--- src/rtl/seg7_capture.sv ---
// Receive-side 7-segment capture: synchronizes an active-low segment bus, waits
// for the pattern to hold steady, and reports each new stable pattern once.
module seg7_capture #(
   parameter int STABLE_CYCLES = 4
) (
   input  logic       clk,
   input  logic       rst,
   input  logic [6:0] seg,
   output logic [3:0] digit,
   output logic       digit_valid,
   output logic       pat_err,
   output logic       blank
);

   typedef enum logic [1:0] {IDLE, SETTLE, REPORT} state_t;

   localparam logic [7:0] CNT_LAST = 8'(STABLE_CYCLES - 1);
   localparam logic [6:0] PAT_BLANK = 7'h7F;

   state_t     r_state;
   logic [6:0] r_sync1, r_sync2;
   logic [6:0] r_cand, r_last_pat;
   logic [7:0] r_cnt;
   logic [3:0] r_digit;
   logic       r_dv, r_err, r_blank;

   logic [6:0] w_on;
   logic       w_hit;
   logic [3:0] w_val;

   // Lookup is done on the candidate in active-high abcdefg form.
   always_comb begin
      w_on  = ~r_cand;
      w_hit = 1'b1;
      w_val = 4'h0;
      case (w_on)
         7'b1111110: w_val = 4'h0;
         7'b0110000: w_val = 4'h1;
         7'b1101101: w_val = 4'h2;
         7'b1111001: w_val = 4'h3;
         7'b0110011: w_val = 4'h4;
         7'b1011011: w_val = 4'h5;
         7'b1011111: w_val = 4'h6;
         7'b1110000: w_val = 4'h7;
         7'b1111111: w_val = 4'h8;
         7'b1111011: w_val = 4'h9;
         7'b1110111: w_val = 4'hA;
         7'b0011111: w_val = 4'hB;
         7'b1001110: w_val = 4'hC;
         7'b0111101: w_val = 4'hD;
         7'b1001111: w_val = 4'hE;
         7'b1000111: w_val = 4'hF;
         default:    w_hit = 1'b0;
      endcase
   end

   always_ff @(posedge clk or posedge rst) begin
      if (rst) begin
         r_state    <= IDLE;
         r_sync1    <= PAT_BLANK;
         r_sync2    <= PAT_BLANK;
         r_cand     <= PAT_BLANK;
         r_last_pat <= PAT_BLANK;
         r_cnt      <= 8'd0;
         r_digit    <= 4'h0;
         r_dv       <= 1'b0;
         r_err      <= 1'b0;
         r_blank    <= 1'b1;
      end else begin
         r_sync1 <= seg;
         r_sync2 <= r_sync1;
         r_dv    <= 1'b0;
         r_err   <= 1'b0;
         case (r_state)
            IDLE: begin
               if (r_sync2 != r_last_pat) begin
                  r_cand  <= r_sync2;
                  r_cnt   <= 8'd1;
                  r_state <= SETTLE;
               end
            end
            SETTLE: begin
               if (r_sync2 == r_cand) begin
                  if (r_cnt == CNT_LAST) begin
                     // Outputs land together with entry into REPORT.
                     r_state    <= REPORT;
                     r_cnt      <= 8'd0;
                     r_last_pat <= r_cand;
                     if (r_cand == PAT_BLANK) begin
                        r_blank <= 1'b1;
                     end else if (w_hit) begin
                        r_digit <= w_val;
                        r_dv    <= 1'b1;
                        r_blank <= 1'b0;
                     end else begin
                        r_err   <= 1'b1;
                        r_blank <= 1'b0;
                     end
                  end else begin
                     r_cnt <= r_cnt + 8'd1;
                  end
               end else if (r_sync2 == r_last_pat) begin
                  r_state <= IDLE;
                  r_cnt   <= 8'd0;
               end else begin
                  r_cand <= r_sync2;
                  r_cnt  <= 8'd1;
               end
            end
            REPORT:  r_state <= IDLE;
            default: r_state <= IDLE;
         endcase
      end
   end

   assign digit       = r_digit;
   assign digit_valid = r_dv;
   assign pat_err     = r_err;
   assign blank       = r_blank;

endmodule

--- config.mk ---
export PLATFORM = ihp-sg13g2
export DESIGN_NAME = seg7_capture
export DESIGN_NICKNAME = d
export VERILOG_FILES = /design/src/rtl/seg7_capture.sv
export SDC_FILE = /design/constraint.sdc
export NUM_CORES = 1
export LEC_CHECK = 0
export ABC_AREA = 1
export BUFFER_PORTS_ARGS = -buffer_cell sg13g2_buf_2
export CAP_MARGIN = 0
export CORE_UTILIZATION = 40
export DETAILED_ROUTE_END_ITERATION = 8
export GPL_TIMING_DRIVEN = 0
export SLEW_MARGIN = 10
export SYNTH_ARGS = -nofsm -noshare
export SYNTH_HDL_FRONTEND = slang
export SYNTH_SLANG_ARGS = --single-unit
--- constraint.sdc ---
create_clock -name clk -period 1.4 [get_ports clk]
set_clock_uncertainty 0.05 [all_clocks]
set_input_delay 0.14 -clock clk [delete_from_list [all_inputs] [get_ports clk]]
set_output_delay 0.14 -clock clk [all_outputs]
set_load 0.01 [all_outputs]
==> flow_metrics.env <==
export IMPL_status="finished clean"
export IMPL_drt_iter0_drc=100
export IMPL_pre_cts_slack_ns=-0.0831
export IMPL_clock_latency_ns=0.23
export IMPL_antenna_cells=0
export IMPL_initial_core_util=0.412
export IMPL_synth_area_leaders="dfrbpq_1 (55%), nand2_1 (9.2%), nor2_1 (8.8%), xnor2_1 (5.7%), inv_1 (4.2%)"
export IMPL_grt_setup_unrepaired="yes"
export IMPL_synth_seq_cells=45
export IMPL_fmax_mhz=767
export IMPL_worst_slack_ns=0.0955
export IMPL_cts_tree="built"
export IMPL_drv_slew=0
export IMPL_ir_drop_mv=4.71
export IMPL_dieArea_mm2=0.0184
export IMPL_finalWeightedCongestion=0.456
export IMPL_final_util=0.467
export IMPL_yosysWarnings=1
export IMPL_routed_wl_mm=5.77
export IMPL_num_rows=26
export IMPL_core_area_mm2=0.00981
export IMPL_synth_area_mm2=0.00404
export IMPL_detail_route_wl_per_cell_um=18.6
export IMPL_holdCritStartpoint="r_sync1[1]"
export IMPL_crit_path_start="r_cand[4]"
export IMPL_htreeDepth=3
export IMPL_die_h_um=136
export IMPL_syn_inst=262
export IMPL_cts_root_buf="buf_4"
export IMPL_powerDensity_mw_per_mm2=541
export IMPL_path_max_fanout=8
export IMPL_cp_data_arrival_time_ns=1.37
export IMPL_grt_max_degree=9
export IMPL_p_leak_uw=0.352
export IMPL_drc_errors=0
export IMPL_start_kind="flop"
export IMPL_fin_crit_sh=0.932
export IMPL_portBuffers=15
export IMPL_fin_crit_ns=1.30
export IMPL_synth_cell_types=20
export IMPL_dr_pass1_iters=4
export IMPL_syn_num_nets=271
export IMPL_drv_fanout=0
export IMPL_nWellTaps=0
export IMPL_grt_first_pass_wirelength_mm=9.68
export IMPL_synth_top_area_frac=0.545
export IMPL_areaGrowthSynthToFinish_pct=13.2
export IMPL_critPathKind="reg -> reg"
export IMPL_maxSlewHeadroom=0.909
export IMPL_hold_ws_ns=0.140
export IMPL_gr_usage_all_layers=0.0476
export IMPL_clk_pin_slew_ns=0.05
export IMPL_cap_viol_max_count=0
export IMPL_antenna_found_initial=0
export IMPL_dp_hpwl_mm=4.38
export IMPL_finalSetupViolCount=0
export IMPL_cts_buffer_depth=2
export IMPL_cts_made_buffers=9
export IMPL_worst_slew_pin_slew_ns=0.229
export IMPL_hold_class="reg -> reg"
export IMPL_reg2reg_from="r_cand[4]"
export IMPL_ios=16
export IMPL_grt_pass1_vias=1719
export IMPL_via_count=1664
export IMPL_ant_nets=0
export IMPL_drive_gt1_frac=0.141
export IMPL_dpl_cell_count=288
export IMPL_gr_total_overflow=0
export IMPL_worstSetupEndpointType="flop"
export IMPL_cp_required_ns=1.46
export IMPL_fillers=579
export IMPL_avgViaCountPerCell=5.35
export IMPL_layout_nets=319
export IMPL_hold_viol=0
export IMPL_numClockSinks=45
export IMPL_fin_cells=311
export IMPL_yosys_area_top_type="dfrbpq_1"
export IMPL_die_x_um=136
export IMPL_syn_avg_cell_area_um2=15.4
export IMPL_yosysSeqAreaShare=0.545
==> sequential cells by signal (all words and copies together), names as in the netlist <==
signal	count
r_cnt	8
r_cand	7
r_last_pat	7
r_sync1	7
r_sync2	7
digit	4
r_state	2
blank	1
digit_valid	1
pat_err	1
==> placed cells by master, fill, tap and decap left out, types with 2 or more instances in the layout <==
| cell type | Yosys | routed |
|---|---|---|
| nand2_2 | 1 | 2 |
| buf_1 | 0 | 12 |
| a21oi_1 | 16 | 16 |
| buf_4 | 1 | 11 |
| nor2b_1 | 3 | 3 |
| inv_1 | 31 | 34 |
| nand3_1 | 16 | 16 |
| nor2_1 | 49 | 48 |
| nor3_1 | 6 | 6 |
| dfrbpq_1 | 45 | 39 |
| nor2_2 | 2 | 3 |
| xnor2_1 | 16 | 16 |
| dlygate4sd3_1 | 0 | 7 |
| xor2_1 | 3 | 3 |
| o21ai_1 | 12 | 12 |
| dfrbpq_2 | 0 | 6 |
| buf_2 | 1 | 18 |
| nand2b_1 | 3 | 3 |
| nand2_1 | 51 | 50 |
| buf_8 | 3 | 3 |
==> synth_stat cells <==
library cell	n
nor2_2	2
nor4_1	1
a21oi_1	16
buf_8	3
nand3_1	16
nor2b_2	1
nand2_2	1
nand2b_1	3
buf_2	1
inv_1	31
o21ai_1	12
nor3_1	6
dfrbpq_1	45
nor2_1	49
and2_1	1
nor2b_1	3
xnor2_1	16
buf_4	1
xor2_1	3
nand2_1	51
==> worst max-delay path: stages, from the launching register on <==
cell and delay (ns):
dfrbpq_2 0.23, xnor2_1 0.11, nor2b_1 0.14, nand3_1 0.10
buf_4 0.11, nor2b_2 0.10, buf_8 0.10, buf_2 0.14
o21ai_1 0.07, nand2_1 0.04
==> through the flow <==
step | power [uW] | TNS (ns) | instance area [um2]
2_1_floorplan | 1920 | 0 | 4040
3_3_place_gp | 1960 | -6.57 | 4180
3_5_place_dp | 1960 | -0.646 | 4260
4_1_cts | 2490 | 0 | 4540
5_1_grt | 2570 | -0.00762 | 4580
6_report | 2480 | 0 | 4580
==> final cells by class <==
type                            count  area [um2]  area share
Buffer                              5        94.3      0.0206
Timing Repair Buffer               37         370      0.0809
Clock buffer                        9         131      0.0285
Inverter                           31         169      0.0369
Clock inverter                      3        16.3     0.00357
Sequential cell                    45        2220       0.484
Multi-Input combinational cell    181        1580       0.346
==> power by group <==
| group | switching [uW] | internal (uW) |
|---|---|---|
| clock | 271 | 242 |
| combinational | 90.8 | 69.2 |
| sequential | 28.9 | 1770 |
==> cells by family after synthesis <==
group | Yosys count | synth area share
and+or+nand+nor | 134 | 0.259
DFF | 45 | 0.545
buffers and inverters | 36 | 0.0651
AOI/OAI and AO/OA | 28 | 0.0628
xor gates and xnor gates | 19 | 0.0682
==> path summary, 6_finish.rpt <==
kind | endpoint | slack, ns | cells after the start
worst max register to register | digit[3] | 0.1 | 9
min in group asynchronous | r_state[1] | 0.16 | 3
worst max-delay path | digit[3] | 0.1 | 9
worst min register to register | r_sync2[1] | 0.14 | 0
max in group asynchronous | r_cand[4] | 0.60 | 5
worst min-delay path | r_sync2[1] | 0.14 | 0
==> timing repair <==
item	CTS	global route
hold buffers	7	0
pin swaps	0	1
setup endpoints to repair	14	18
setup buffers	1	4
endpoints found under the hold margin	7	0
gates resized for setup	5	7
==> routing by layer <==
layer / routed length, um / global-route usage
Metal5: 0 / 0
Metal3: 2620 / 0.0785
Metal4: 87 / 0
Metal2: 3060 / 0.116
(Power assumes the default switching activity.)
